[src/rtl/lab2_pkg.sv]
// Shared types and constants for the lab2 self-test sweeper and its golden model.
package lab2_pkg;

    typedef enum logic [1:0] {
        IDLE = 2'd0,
        RUN  = 2'd1,
        DONE = 2'd2
    } state_t;

    localparam int              VEC_W    = 3;
    localparam logic [VEC_W-1:0] LAST_VEC = 3'b111;
    localparam int              ERR_W    = 4;
    localparam int              HOLD_W   = 4;

endpackage

[src/rtl/lab2_golden_xy.sv]
// Reference behaviour of the combinational stage under test.
module lab2_golden_xy (
    input  logic a,
    input  logic b,
    input  logic c,
    output logic x_exp,
    output logic y_exp
);

    assign x_exp = ~(c ^ (a | b));
    assign y_exp = a & b;

endmodule

[src/rtl/lab2_selftest.sv]
// Exhaustive 3-input sweeper: drives every {a,b,c} vector into an external stage,
// compares its x/y returns against the golden model and keeps a mismatch summary.
module lab2_selftest
    import lab2_pkg::*;
#(
    parameter int unsigned SETTLE = 2
) (
    input  logic             clk,
    input  logic             rst,
    input  logic             start,
    input  logic             abort,
    input  logic             x,
    input  logic             y,
    output logic             a,
    output logic             b,
    output logic             c,
    output logic             busy,
    output logic             done,
    output logic             pass,
    output logic [ERR_W-1:0] err_count,
    output logic             fail_seen,
    output logic [VEC_W-1:0] first_fail
);

    generate
        if (SETTLE < 1 || SETTLE > 15) begin : gSettleCheck
            $error("lab2_selftest: SETTLE must be within 1..15");
        end
    endgenerate

    localparam logic [HOLD_W-1:0] HOLD_LAST = HOLD_W'(SETTLE - 1);

    state_t             state_q, state_d;
    logic [VEC_W-1:0]   vec_q, vec_d;
    logic [HOLD_W-1:0]  hold_q, hold_d;
    logic [ERR_W-1:0]   errCount_q, errCount_d;
    logic               failSeen_q, failSeen_d;
    logic [VEC_W-1:0]   firstFail_q, firstFail_d;

    logic xExp;
    logic yExp;
    logic mismatch;

    lab2_golden_xy uGolden (
        .a     (vec_q[2]),
        .b     (vec_q[1]),
        .c     (vec_q[0]),
        .x_exp (xExp),
        .y_exp (yExp)
    );

    assign mismatch = (x != xExp) || (y != yExp);

    always_comb begin
        state_d     = state_q;
        vec_d       = vec_q;
        hold_d      = hold_q;
        errCount_d  = errCount_q;
        failSeen_d  = failSeen_q;
        firstFail_d = firstFail_q;

        case (state_q)
            IDLE, DONE: begin
                // abort outranks start; otherwise a start launches a fresh sweep
                if (start && !abort) begin
                    state_d     = RUN;
                    vec_d       = '0;
                    hold_d      = '0;
                    errCount_d  = '0;
                    failSeen_d  = 1'b0;
                    firstFail_d = '0;
                end
            end
            RUN: begin
                if (abort) begin
                    state_d     = IDLE;
                    vec_d       = '0;
                    hold_d      = '0;
                    errCount_d  = '0;
                    failSeen_d  = 1'b0;
                    firstFail_d = '0;
                end else if (hold_q == HOLD_LAST) begin
                    if (mismatch) begin
                        errCount_d = errCount_q + 4'd1;
                        if (!failSeen_q) begin
                            failSeen_d  = 1'b1;
                            firstFail_d = vec_q;
                        end
                    end
                    hold_d = '0;
                    if (vec_q == LAST_VEC) begin
                        state_d = DONE;
                        vec_d   = '0;
                    end else begin
                        vec_d = vec_q + 3'd1;
                    end
                end else begin
                    hold_d = hold_q + 4'd1;
                end
            end
            default: begin
                state_d = IDLE;
                vec_d   = '0;
                hold_d  = '0;
            end
        endcase
    end

    always_ff @(posedge clk) begin
        if (rst) begin
            state_q     <= IDLE;
            vec_q       <= '0;
            hold_q      <= '0;
            errCount_q  <= '0;
            failSeen_q  <= 1'b0;
            firstFail_q <= '0;
        end else begin
            state_q     <= state_d;
            vec_q       <= vec_d;
            hold_q      <= hold_d;
            errCount_q  <= errCount_d;
            failSeen_q  <= failSeen_d;
            firstFail_q <= firstFail_d;
        end
    end

    assign a          = vec_q[2];
    assign b          = vec_q[1];
    assign c          = vec_q[0];
    assign busy       = (state_q == RUN);
    assign done       = (state_q == DONE);
    assign pass       = (state_q == DONE) && (errCount_q == '0);
    assign err_count  = errCount_q;
    assign fail_seen  = failSeen_q;
    assign first_fail = firstFail_q;

endmodule

[config.mk]
export PLATFORM = asap7
export DESIGN_NAME = lab2_selftest
export DESIGN_NICKNAME = d
export VERILOG_FILES = /design/src/rtl/lab2_pkg.sv /design/src/rtl/lab2_golden_xy.sv /design/src/rtl/lab2_selftest.sv
export SDC_FILE = /design/constraint.sdc
export NUM_CORES = 1
export LEC_CHECK = 0
export BUFFER_PORTS_ARGS = -buffer_cell BUFx3_ASAP7_75t_R
export CORE_MARGIN = 1
export CORE_UTILIZATION = 55
export CORNER = BC
export CTS_CLUSTER_DIAMETER = 8
export DETAILED_ROUTE_END_ITERATION = 12
export PLACE_DENSITY = 0.84
export RECOVER_POWER = 100
export SLEW_MARGIN = 20
export SYNTH_ARGS = -nofsm -noshare
export SYNTH_HDL_FRONTEND = slang
export SYNTH_SLANG_ARGS = --single-unit
export TNS_END_PERCENT = 100
[constraint.sdc]
# times in ps, capacitances in fF
create_clock -name clk -period 260 [get_ports clk]
set_input_delay 26 -clock clk [delete_from_list [all_inputs] [get_ports clk]]
set_output_delay 26 -clock clk [all_outputs]
set_load 0.5 [all_outputs]
# Word level (Yosys, flattened, before mapping)
# Cells that the tools add are included.
dict set report classes {
  add_sub_neg 3
  eq_ne 11
  n_mux 28
  bitwise_logic 4
  reduce_logical 12
}
# cell count
set op_table {}
lappend op_table {{$mux W3} 8}
lappend op_table {{$mux W4} 6}
lappend op_table {{$pmux W4 S2} 2}
lappend op_table {{$pmux W3 S2} 2}
lappend op_table {{$ne A3 B2 Y1 const B} 3}
lappend op_table {{$add A4 B1 Y4 const B} 2}
lappend op_table {{$mux W2} 4}
lappend op_table {{$reduce_and A5 Y1} 1}
lappend op_table {{$eq A4 B1 Y1 const B} 1}
lappend op_table {{$logic_not A4 Y1} 1}
lappend op_table {{$mux W1} 4}
lappend op_table {{$pmux W2 S2} 1}
lappend op_table {{$reduce_and A4 Y1} 1}
lappend op_table {{$add A3 B1 Y3 const B} 1}
lappend op_table {{$eq A3 B3 Y1 const B} 1}
lappend op_table {{$ne A3 B3 Y1 const B} 1}
lappend op_table {{$reduce_and A3 Y1} 1}
lappend op_table {{$eq A2 B1 Y1 const B} 1}
lappend op_table {{$eq A2 B2 Y1 const B} 1}
lappend op_table {{$logic_and A1 B1 Y1} 2}
lappend op_table {{$logic_not A2 Y1} 1}
lappend op_table {{$ne A1 B1 Y1} 2}
lappend op_table {{$ne A2 B2 Y1 const B} 1}
lappend op_table {{$pmux W1 S2} 1}
lappend op_table {{9 further kinds} 9}
dict set report totals {
  regBits 17
  in_bits 6
  elab_cells 64
}

# Logic depth before layout (Yosys ltp)
# Gate-level depths: netlist (run 1).
dict set report depth {
  ltp_word 9
  mapped_depth 7
  depth_no_buf 5
}

# Modules after synthesis
# Synthesis (run 1) repeated with hierarchy kept, for this count alone.
dict set report unflattened {
  cells_unflattened 109
  area_unflattened_um2 13.822
}
# module n_inst cells_per_inst area_each_um2
set by_module_without_submodules {}
lappend by_module_without_submodules {lab2_selftest 1 106 13.472}
lappend by_module_without_submodules {lab2_golden_xy 1 3 0.350}

# Worst setup path before layout (run 1)
# Ideal clock, no wire load.
dict set report synth_timing {
  path_type {flip-flop to flip-flop}
  from {register vec_q[0]}
  to {register firstFail_q[0] (netlist: first_fail[0])}
  t_arrival_ps 192.7
  required_time_ps 250.7
  path_slack_ps 58.0
  path_stages_with_launch 6
  n_path_buf 0
  period_less_slack_ps 202.0
  path_cell_list {DFFHQNx1 -> XNOR2x2 -> XNOR2x2 -> AOI221x1 -> AND2x4 -> AO32x1}
}
dict set report synth_via {
  elab_chain_cells 6
  word_cells_on_any_way 11
  classes_between {eq/ne (2); mux (5); bitwise (2); reduce/logical (2)}
}
# element line
set synth_lines {}
lappend synth_lines {{start, declared} lab2_selftest.sv:34} ;# logic [VEC_W-1:0] vec_q, vec_d;
lappend synth_lines {{start signal, assigned} lab2_selftest.sv:119} ;# vec_q <= vec_d;
lappend synth_lines {{$xor A1 B1 Y1} lab2_golden_xy.sv:10} ;# assign x_exp = ~(c ^ (a | b));
lappend synth_lines {{$not A1 Y1} lab2_golden_xy.sv:10}
lappend synth_lines {{$ne A1 B1 Y1} lab2_selftest.sv:52} ;# assign mismatch = (x != xExp) || (y != yExp);
lappend synth_lines {{$logic_or A1 B1 Y1} lab2_selftest.sv:52}
lappend synth_lines {{$ne A3 B2 Y1 (no source line)} --}
lappend synth_lines {{$reduce_and A5 Y1 (no source line)} --}
lappend synth_lines {{end signal, assigned} lab2_selftest.sv:123} ;# firstFail_q <= firstFail_d;
lappend synth_lines {{end, declared} lab2_selftest.sv:38} ;# logic [VEC_W-1:0] firstFail_q, firstFail_d;
# Several ways; a longest one is shown, not always the timed one. The select of a mux whose other input is x is not followed.
# A chain may end at the register's enable or synchronous reset.

# Final worst setup path (run 1)
dict set report layout_timing {
  from {register state_q[0]}
  to {register errCount_q[3] (netlist: err_count[3])}
}
dict set report layout_via {
  elab_chain_cells 4
  word_cells_on_any_way 10
  classes_between {eq/ne (5); mux (1); reduce/logical (4)}
}
# element line
set layout_lines {}
lappend layout_lines {{start, declared} lab2_selftest.sv:33} ;# state_t state_q, state_d;
lappend layout_lines {{start signal, assigned} lab2_selftest.sv:118} ;# state_q <= state_d;
lappend layout_lines {{$eq A2 B2 Y1 or $logic_not A2 Y1 (tied branches)} lab2_selftest.sv:62} ;# case (state_q)
lappend layout_lines {{$reduce_or A2 Y1} lab2_selftest.sv:62}
lappend layout_lines {{$ne A2 B2 Y1 (no source line) or $reduce_bool A2 Y1 (tied branches)} --}
lappend layout_lines {{$reduce_and A4 Y1 (no source line)} --}
lappend layout_lines {{end signal, assigned} lab2_selftest.sv:121} ;# errCount_q <= errCount_d;
lappend layout_lines {{end, declared} lab2_selftest.sv:36} ;# logic [ERR_W-1:0] errCount_q, errCount_d;
# Several ways; a longest one is shown, not always the timed one.

==> impl_results.md, run 1 <==
- Setup Buffers After CTS: 0
- Status: complete, no violations
- Worst path cell trace: INVx5 -> AND3x1 -> AOI221x1 -> AND2x4 -> AO32x1
- Yosys warning total: 1
- Initial DRC Count: 22
- First-pass GRT wire length: 397 um
- I/O pin count: 20
- Die H: 7.028 um
- Setup TNS: 0 ps
- Post-CTS Hold Buffers: 0
- R2R Setup Slk: 34 ps
- Leakage: 0.009600 uW
- Reg2reg start: state_q[0]$_SDFFE_PP0P_
- Hold Path Class: primary input to flip-flop
- DRC Markers: 0
- Routed vias: 1007
- DIE AREA: 49.39 um2
- Layout fillers: 146
- Final Core Density: 0.6655
- Worst r2r path cells: 5
- Crit share post-route: 0.8707
- CP required: 293 ps
- Reg clk slew, reported paths: 23 ps
- DRT antenna net count: 0
- Least-Margin Pin Slew: 87.36 ps
- Layout cell share with drive strength beyond 1: 0.3488
- Setup CP Type: flip-flop to flip-flop
- Worst-path fanout max: 8
- Final clock skew: 2.325 ps
- Final worst path period need: 226.4 ps
- Setup crit end: err_count[3]$_SDFFE_PP0P_
- Final hold vios: 0
- Clock Root Buffer: BUFx2
- Post-place instance area: 16.10 um2
- Largest net degree at the start of global routing: 19
- Register bit count reported by yosys: 17
- TritonCTS clock tree: built
- Multi-input logic area: 7.421 um2
- CP startpoint: state_q[0]$_SDFFE_PP0P_
- Initial DRT Pass Iterations: 2
- Mapped Area: 13.91 um2
- Seq/Total Area, Yosys: 0.3564
- Core ar.: 24.14 um2
- Synth Instances: 111
- Max transition margin: 0.7270
- Largest stage delay, worst path: 68 ps
- Crit. End Element: flip-flop
- IO buf count: 19
- Setup repair after global routing missed its margin: false
- Cts bufs inserted: 3
- Maximum VDD drop: 4.295 mV
- GRT Total Usage: 0.06126
- FF/Latch Area: 4.957 um2
- Vias per inst: 6.103
- H-tree depth: 1
- Pins over their slew limit: 0
- Maximum buffer depth of the clock tree: 2
- Avg Synthesized Cell Area: 0.1253 um2
- Die Wd: 7.028 um
- Synth-to-Final Area Change: 15.52%
- # diodes: 0
- Clk Latency, worst-skew pair: 32 ps
- Design area: 16.07 um2
- Crit-path slowest cell: DFFHQNx1
- Final HPWL DP: 187.3 um
- WL/cell: 1.461 um
- CTS-repair resized insts: 0
- Mapped Nets: 117
- Clk sinks: 17
- Crit path DAT: 259 ps
- RR Endpoint: err_count[3]$_SDFFE_PP0P_
- Achievable Freq: 4417 MHz
- Vias in the first global route: 959
- Nets: 136
- Starting Density: 0.5761
- Total grt overflow: 0
- GPL Wtd Cong: 0.4785
- WL final: 241 um
- Yosys cell types: 26
- MaxCap Viol Count: 0
- Floorplan row count: 18
- Startpoint Class: flip-flop
- Power per cell area: 11040 nW/um2
- Worst hold slack: 9.902 ps
- Setup-failing EPs final: 0
-- cells in the mapped netlist (all sizes together) --
master / n / area share
OR2: 1 / 0.0063
OA21: 7 / 0.051
AOI21: 2 / 0.017
XNOR2: 3 / 0.035
OR4: 3 / 0.022
OA211: 1 / 0.0084
DFFHQN: 17 / 0.36
OAI21: 8 / 0.067
NAND2: 3 / 0.019
NOR2: 5 / 0.031
BUF: 5 / 0.038
XOR2: 1 / 0.012
AND2: 8 / 0.055
INV: 19 / 0.064
AOI221: 1 / 0.015
AND5: 2 / 0.017
AND4: 1 / 0.0073
OR3: 5 / 0.031
AO32: 7 / 0.059
AO22: 2 / 0.019
AND3: 10 / 0.071
-- state kept, by name (all words and copies together) (netlist names) --
register	cells
hold_q	4
err_count	4
fail_seen	1
state_q	2
vec_q	3
first_fail	3
-- layer usage --
metal  wire length (um)  part of all wire  GRT usage
M7                    0                 0          0
M4                   18             0.075    0.02527
M3                  122              0.51     0.1233
M5                    9             0.037    0.02239
M6                    0                 0          0
M2                   91              0.38     0.1286
-- placed cells by master (no fill, tap or decap) --
cell      netlist  final
AND2x2          7      7
AND2x4          1      1
AND3x1          9     10
AND4x1          1      1
AND5x1          2      2
AO22x1          2      2
AO32x1          7      7
AOI21x1         2      2
AOI221x1        1      1
BUFx2           2     18
BUFx3           1      5
DFFHQNx1       17     17
INVx1          18     18
INVx5           1      1
NAND2x1         3      3
NOR2x1          5      5
OA211x2         1      1
OA21x2          7      7
OAI21x1         8      8
OR2x2           1      1
OR3x1           5      5
OR4x1           3      3
XNOR2x2         3      3
XOR2x2          1      1
-- worst max-delay path, delay by kind of cell, from the launching register on --
family          cells  cell delay, ps
compound gates      2              73
simple gates        2              70
flops               1              68
buf+inv             1              12
-- layout make-up --
type                            instances  share of cell area
Tap cell                               36             0.06534
Inverter                               19             0.05535
Multi-Input combinational cell         70              0.4619
Sequential cell                        17              0.3085
Timing Repair Buffer                   19             0.09074
Clock buffer                            4             0.01815
-- per-stage QoR --
stage	cells	setup WS, ps	total power [uW]
finish	165	33.61	177.4
CTS	165	47.09	179.1
floorplan	111	58.05	125.7
global placement	161	46.43	129.6
global route	165	27.61	182.7
detailed placement	161	42.53	129.8
-- cell families (layout without fill, tap and decap cells) --
family,count (synthesis),in the layout,share of synthesized area
buffers and inverters,24,42,0.1017
AOI/OAI and AO/OA,28,28,0.2358
DFF,17,17,0.3564
and+or+nand+nor,38,38,0.2600
xor gates and xnor gates,4,4,0.04612
-- worst min path at each step --
stage | from | to | depth (start not counted)
global route | abort | state_q[0]$_SDFFE_PP0P_ | 3
global placement | first_fail[1]$_SDFFE_PP0P_ | first_fail[1]$_SDFFE_PP0P_ | 2
finish | abort | state_q[0]$_SDFFE_PP0P_ | 3
CTS | abort | state_q[0]$_SDFFE_PP0P_ | 3
detailed placement | first_fail[1]$_SDFFE_PP0P_ | first_fail[1]$_SDFFE_PP0P_ | 2
floorplan | abort | state_q[0]$_SDFFE_PP0P_ | 2
-- report_power, final --
part / leakage (uW) / internal (uW) / switching [uW]
combinational: 0.00662 / 10.4 / 13.1
sequential: 0.00280 / 99.1 / 2.46
clock: 0.000174 / 20.6 / 31.7
(Power assumes the default switching activity.)
==> run 2, diff against run 1 <==
==> constraint.sdc (replaced) <==
# times in ps, capacitances in fF
create_clock -name clk -period 220 [get_ports clk]
set_input_delay 22 -clock clk [delete_from_list [all_inputs] [get_ports clk]]
set_output_delay 22 -clock clk [all_outputs]
set_load 0.5 [all_outputs]
==> run 2 against run 1 <==
Sequential cell count is the same. Cell area grew 1.5%. Via count grew 1.7%. Largest cell class unchanged. Routed wire length shrank 1.7%. Clock power grew 17%. Global-route usage grew 0.16 points. Worst hold slack lost 3.9 ps. Non-clock buffer count grew 3. Largest power group unchanged. Register-to-register slack lost 4 ps. Die area is the same. Combinational power grew 25%. Sequential power grew 17%.
==> impl_results.md, run 2 (synthesized netlist as in run 1, its figures left out) <==
- Setup-failing EPs final: 0
- # diodes: 0
- MaxCap Viol Count: 0
- Layout cell share with drive strength beyond 1: 0.3636
- Floorplan row count: 18
- Vias per inst: 6.095
- Die Wd: 7.028 um
- Setup repair after global routing missed its margin: false
- Nets: 139
- Maximum VDD drop: 5.629 mV
- Crit. End Element: primary output
- GRT Total Usage: 0.06288
- WL/cell: 1.411 um
- M3 GRT Util: 0.1362
- Final HPWL DP: 188.7 um
- Layout fillers: 152
- Achievable Freq: 4999 MHz
- Crit-path slowest cell: DFFHQNx1
- Largest net degree at the start of global routing: 19
- Pins over their slew limit: 0
- Maximum buffer depth of the clock tree: 2
- H-tree depth: 1
- Max transition margin: 0.7529
- WL final: 237 um
- Worst hold slack: 6.001 ps
- Setup Buffers After CTS: 0
- Reg clk slew, reported paths: 22 ps
- Worst-path fanout max: 6
- CP required: 198 ps
- CP bufs+invs: 2
- Vias in the first global route: 1034
- Crit-path leading delay family: flip-flops
- Post-CTS Hold Buffers: 0
- Routed vias: 1024
- Power per cell area: 12860 nW/um2
- First-pass GRT wire length: 401 um
- Synth-to-Final Area Change: 17.30%
- DRT antenna net count: 0
- Final clock skew: 2.429 ps
- Most used routing layer: M3
- GRT M2 Usage: 0.1219
- FF/Latch Area: 4.957 um2
- Clk Latency, worst-skew pair: 33 ps
- Most common cell after layout, fill and taps aside: BUFx2
- Crit share post-route: 0.9093
- TritonCTS clock tree: built
- Starting Density: 0.5761
- CTS-repair resized insts: 0
- Final hold vios: 0
- I/O pin count: 20
- Clock Root Buffer: BUFx2
- Hold Path Class: primary input to flip-flop
- Final worst path period need: 200.0 ps
- Crit path DAT: 178 ps
- Initial DRC Count: 33
- GPL Wtd Cong: 0.4846
- Cts bufs inserted: 3
- Clk sinks: 17
- IO buf count: 19
- Core ar.: 24.14 um2
- Multi-input logic area: 7.421 um2
- Setup CP Type: flip-flop to primary output
- Die H: 7.028 um
- Leakage: 0.009891 uW
- Largest stage delay, worst path: 53 ps
- Setup TNS: 0 ps
- Least-Margin Pin Slew: 79.08 ps
- Startpoint Class: flip-flop
- Status: complete, no violations
- Initial DRT Pass Iterations: 3
- M4 Usage GRT: 0.02106
- Worst path cell trace: BUFx2 -> AND2x2 -> AND5x1 -> BUFx3
- Total grt overflow: 0
- Commonest cells after routing, fill and taps aside: 19 x BUFx2, 18 x INVx1, 17 x DFFHQNx1, 10 x AND3x1, 8 x OAI21x1
- DIE AREA: 49.39 um2
- DRC Markers: 0
## run 2: cell types whose count changed in the layout (fill, tap and decap cells not counted)
| cell | delta |
|---|---|
| BUFx3 | +2 |
| BUFx2 | +1 |
## run 2: stage by stage
stage	util	instances	cell area [um2]	power, uW	setup WS, ps
6_report	0.6757	168	16.32	209.8	19.96
5_1_grt	0.6757	168	16.32	214.8	15.45
4_1_cts	0.6896	168	16.65	211.6	24.15
3_5_place_dp	0.6775	164	16.36	154.5	35.46
3_3_place_gp	0.6775	164	16.36	154.2	38.08
2_1_floorplan	-	111	13.91	148.5	18.05
## run 2: layer usage
layer  up-vias  wire (um)
M1         426          -
M2         525         87
M3          58        118
M4          15         20
M5           0         10
M6           0          0
M7           -          0
## run 2: path summary, 6_finish.rpt
path                              start  slack, ps  cells after the start                         end
max             state_q[0]$_SDFFE_PP0P_         20                      4                        pass
min                               abort          6                      3     state_q[0]$_SDFFE_PP0P_
max reg2reg     state_q[1]$_SDFFE_PP0P_         29                      5  first_fail[1]$_SDFFE_PP0P_
min reg2reg  first_fail[2]$_SDFFE_PP0P_         47                      2  first_fail[2]$_SDFFE_PP0P_
## run 2: power breakdown
group	leakage [uW]	internal [uW]	total (uW)	switching, uW
clock network	0.000174	24.3	61.2	36.9
registers	0.00280	117	119	1.77
logic	0.00692	12.7	29.6	16.9
total	0.00989	154	210	55.6
## run 2: area by class of cell
type / count / share of cell area
Clock buffer: 4 / 0.01787
Inverter: 19 / 0.05451
Multi-Input combinational cell: 70 / 0.4549
Sequential cell: 17 / 0.3038
Tap cell: 36 / 0.06434
Timing Repair Buffer: 22 / 0.1046
## run 2: worst register-to-register path: cells and delay by family, from the launching register on
kind	cells	stage delay [ps]
simple gates	1	44
buf+inv	1	28
flops	1	57
compound gates	3	53
==> run 3, diff against run 2 <==
--- a/config.mk
+++ b/config.mk
@@ -13,6 +13,7 @@
 export DETAILED_ROUTE_END_ITERATION = 12
 export PLACE_DENSITY = 0.84
 export RECOVER_POWER = 100
+export REMOVE_ABC_BUFFERS = 1
 export SLEW_MARGIN = 20
 export SYNTH_ARGS = -nofsm -noshare
 export SYNTH_HDL_FRONTEND = slang
==> run 3 against run 2 <==
Sequential power barely moved. Clock-buffer cell count is the same. Worst hold slack better by 0.20 ps. Routed wire length increased by 0.42%. First-iteration DRC count down 21%. Clock skew is 0.27 ps lower. Cell area did not move. Critical path type is now flip-flop to flip-flop. Largest power group unchanged.
==> impl_results.md, run 3 (synthesized netlist as in run 1, its figures left out) <==
- CP bufs+invs: 1
- Reg2reg start: state_q[1]$_SDFFE_PP0P_
- Die H: 7.028 um
- Post-place instance area: 16.36 um2
- Setup-failing EPs final: 0
- Routed vias: 1015
- Pins over their slew limit: 0
- Worst-path fanout max: 8
- Int Power: 154.3 uW
- Overall power: 210.2 uW
- FF/Latch Area: 4.957 um2
- Final clock skew: 2.161 ps
- Final worst path period need: 196.5 ps
- Final hold vios: 0
- I/O pin count: 20
- Placed insts: 164
- Most common cell after layout, fill and taps aside: BUFx2
- Die Wd: 7.028 um
- Clock Root Buffer: BUFx2
- DIE AREA: 49.39 um2
- Final Instance Count excl. Fillers: 168
- H-tree depth: 1
- Core ar.: 24.14 um2
- Worst r2r path cells: 5
- Initial DRT Pass Iterations: 3
- Multi-input logic area: 7.421 um2
- Setup slack at placement: 30.11 ps
- Design area: 16.32 um2
- Psw: 55.85 uW
- Starting Density: 0.5761
- Setup WS post-layout: 23.52 ps
- IO buf count: 19
- R2R Setup Slk: 24 ps
- Floorplan row count: 18
- Hold EP: state_q[0]$_SDFFE_PP0P_
- Startpoint Class: flip-flop
- MaxCap Viol Count: 0
- Crit-path leading delay family: flip-flops
- TritonCTS clock tree: built
- GPL Wtd Cong: 0.5212
- # diodes: 0
- Hold Path Depth: 3
- Largest stage delay, worst path: 58 ps
- CP required: 245 ps
- Clk sinks: 17
- Nets: 139
- DRC Markers: 0
- Total grt overflow: 0
- Hold path startpoint: abort
- RR Endpoint: fail_seen$_SDFFE_PP0P_
- CTS-repair resized insts: 0
- Crit-path slowest cell: DFFHQNx1
- Setup CP Type: flip-flop to flip-flop
- Combinational power share: 0.142
- Commonest cells after routing, fill and taps aside: 19 x BUFx2, 18 x INVx1, 17 x DFFHQNx1, 10 x AND3x1, 8 x OAI21x1
- Cts bufs inserted: 3
- WL/cell: 1.417 um
- Setup Buffers After CTS: 0
- Vias per inst: 6.042
- Power share of the clock group: 0.292
- Seq pwr share: 0.566
- Maximum buffer depth of the clock tree: 2
- GRT Total Usage: 0.06283
- Synth-to-Final Area Change: 17.30%
- Layout fillers: 136
- Reg clk slew, reported paths: 22 ps
- First-pass GRT wire length: 396 um
- Vias in the first global route: 1007
- WL final: 238 um
- Leakage: 0.009896 uW
- Least-Margin Pin Slew: 79.63 ps
- Clk Latency, worst-skew pair: 33 ps
- Post-CTS Hold Buffers: 0
- Setup TNS: 0 ps
- Worst path cell trace: AND3x1 -> AOI221x1 -> BUFx2 -> OAI21x1 -> AO22x1
- Status: complete, no violations
- Crit path DAT: 222 ps
- Maximum VDD drop: 4.482 mV
- Setup repair after global routing missed its margin: false
- Crit share post-route: 0.8931
- Hold Path Class: primary input to flip-flop
- Largest net degree at the start of global routing: 19
- Final HPWL DP: 188.4 um
- Crit. End Element: flip-flop
- Sw Share: 0.2657
- Achievable Freq: 5090 MHz
- DRT antenna net count: 0
- Layout cell share with drive strength beyond 1: 0.3636
- Power per cell area: 12880 nW/um2
- Initial DRC Count: 26
- Max transition margin: 0.7512
-- run 3: cell counts in the layout (fill, tap and decap cells not counted) --
No cell type changed its count.
-- run 3: layout make-up --
cell class              count  share of cell area
inverters                  19             0.05451
multi-input cells          70              0.4549
clock buffers               4             0.01787
flip-flops and latches     17              0.3038
repair buffers             22              0.1046
well taps                  36             0.06434
-- run 3: power groups by stage --
stage | sequential, uW | clock, uW | combinational (uW)
final | 119 | 61.5 | 29.8
after global routing | 119 | 65.3 | 31.3
after CTS | 119 | 61.7 | 30.8
after detailed placement | 124 | 0 | 30.8
after global placement | 124 | 0 | 30.5
after floorplan | 125 | 0 | 21.2
-- run 3: worst max-delay path by stage --
stage | cells past startpoint | endpoint | start
floorplan | 5 | err_count[1]$_SDFFE_PP0P_ | state_q[0]$_SDFFE_PP0P_
global placement | 6 | fail_seen$_SDFFE_PP0P_ | vec_q[1]$_SDFFE_PP0P_
detailed placement | 6 | fail_seen$_SDFFE_PP0P_ | vec_q[1]$_SDFFE_PP0P_
CTS | 4 | pass | state_q[1]$_SDFFE_PP0P_
global route | 5 | fail_seen$_SDFFE_PP0P_ | state_q[1]$_SDFFE_PP0P_
finish | 5 | fail_seen$_SDFFE_PP0P_ | state_q[1]$_SDFFE_PP0P_
-- run 3: worst reg2reg max path, delay by kind of cell, from the launching register on --
kind            cells  stage delay, ps
buf+inv             1              30
simple gates        1              44
flops               1              58
compound gates      3              58
-- run 3: metrics by stage --
step,util,hold WS (ps)
floorplan,-,27.72
global placement,0.6775,43.74
detailed placement,0.6775,44.23
CTS,0.6896,6.250
global route,0.6757,5.837
finish,0.6757,6.198
-- run 3: per-layer routing --
layer	track usage	part of all wire	vias to the layer above	wire length [um]
M7	0	0	-	0
M6	0	0	0	0
M5	0.03445	0.046	0	11
M4	0.02275	0.067	17	16
M3	0.1265	0.50	42	120
M2	0.1243	0.37	530	89
M1	-	-	426	-
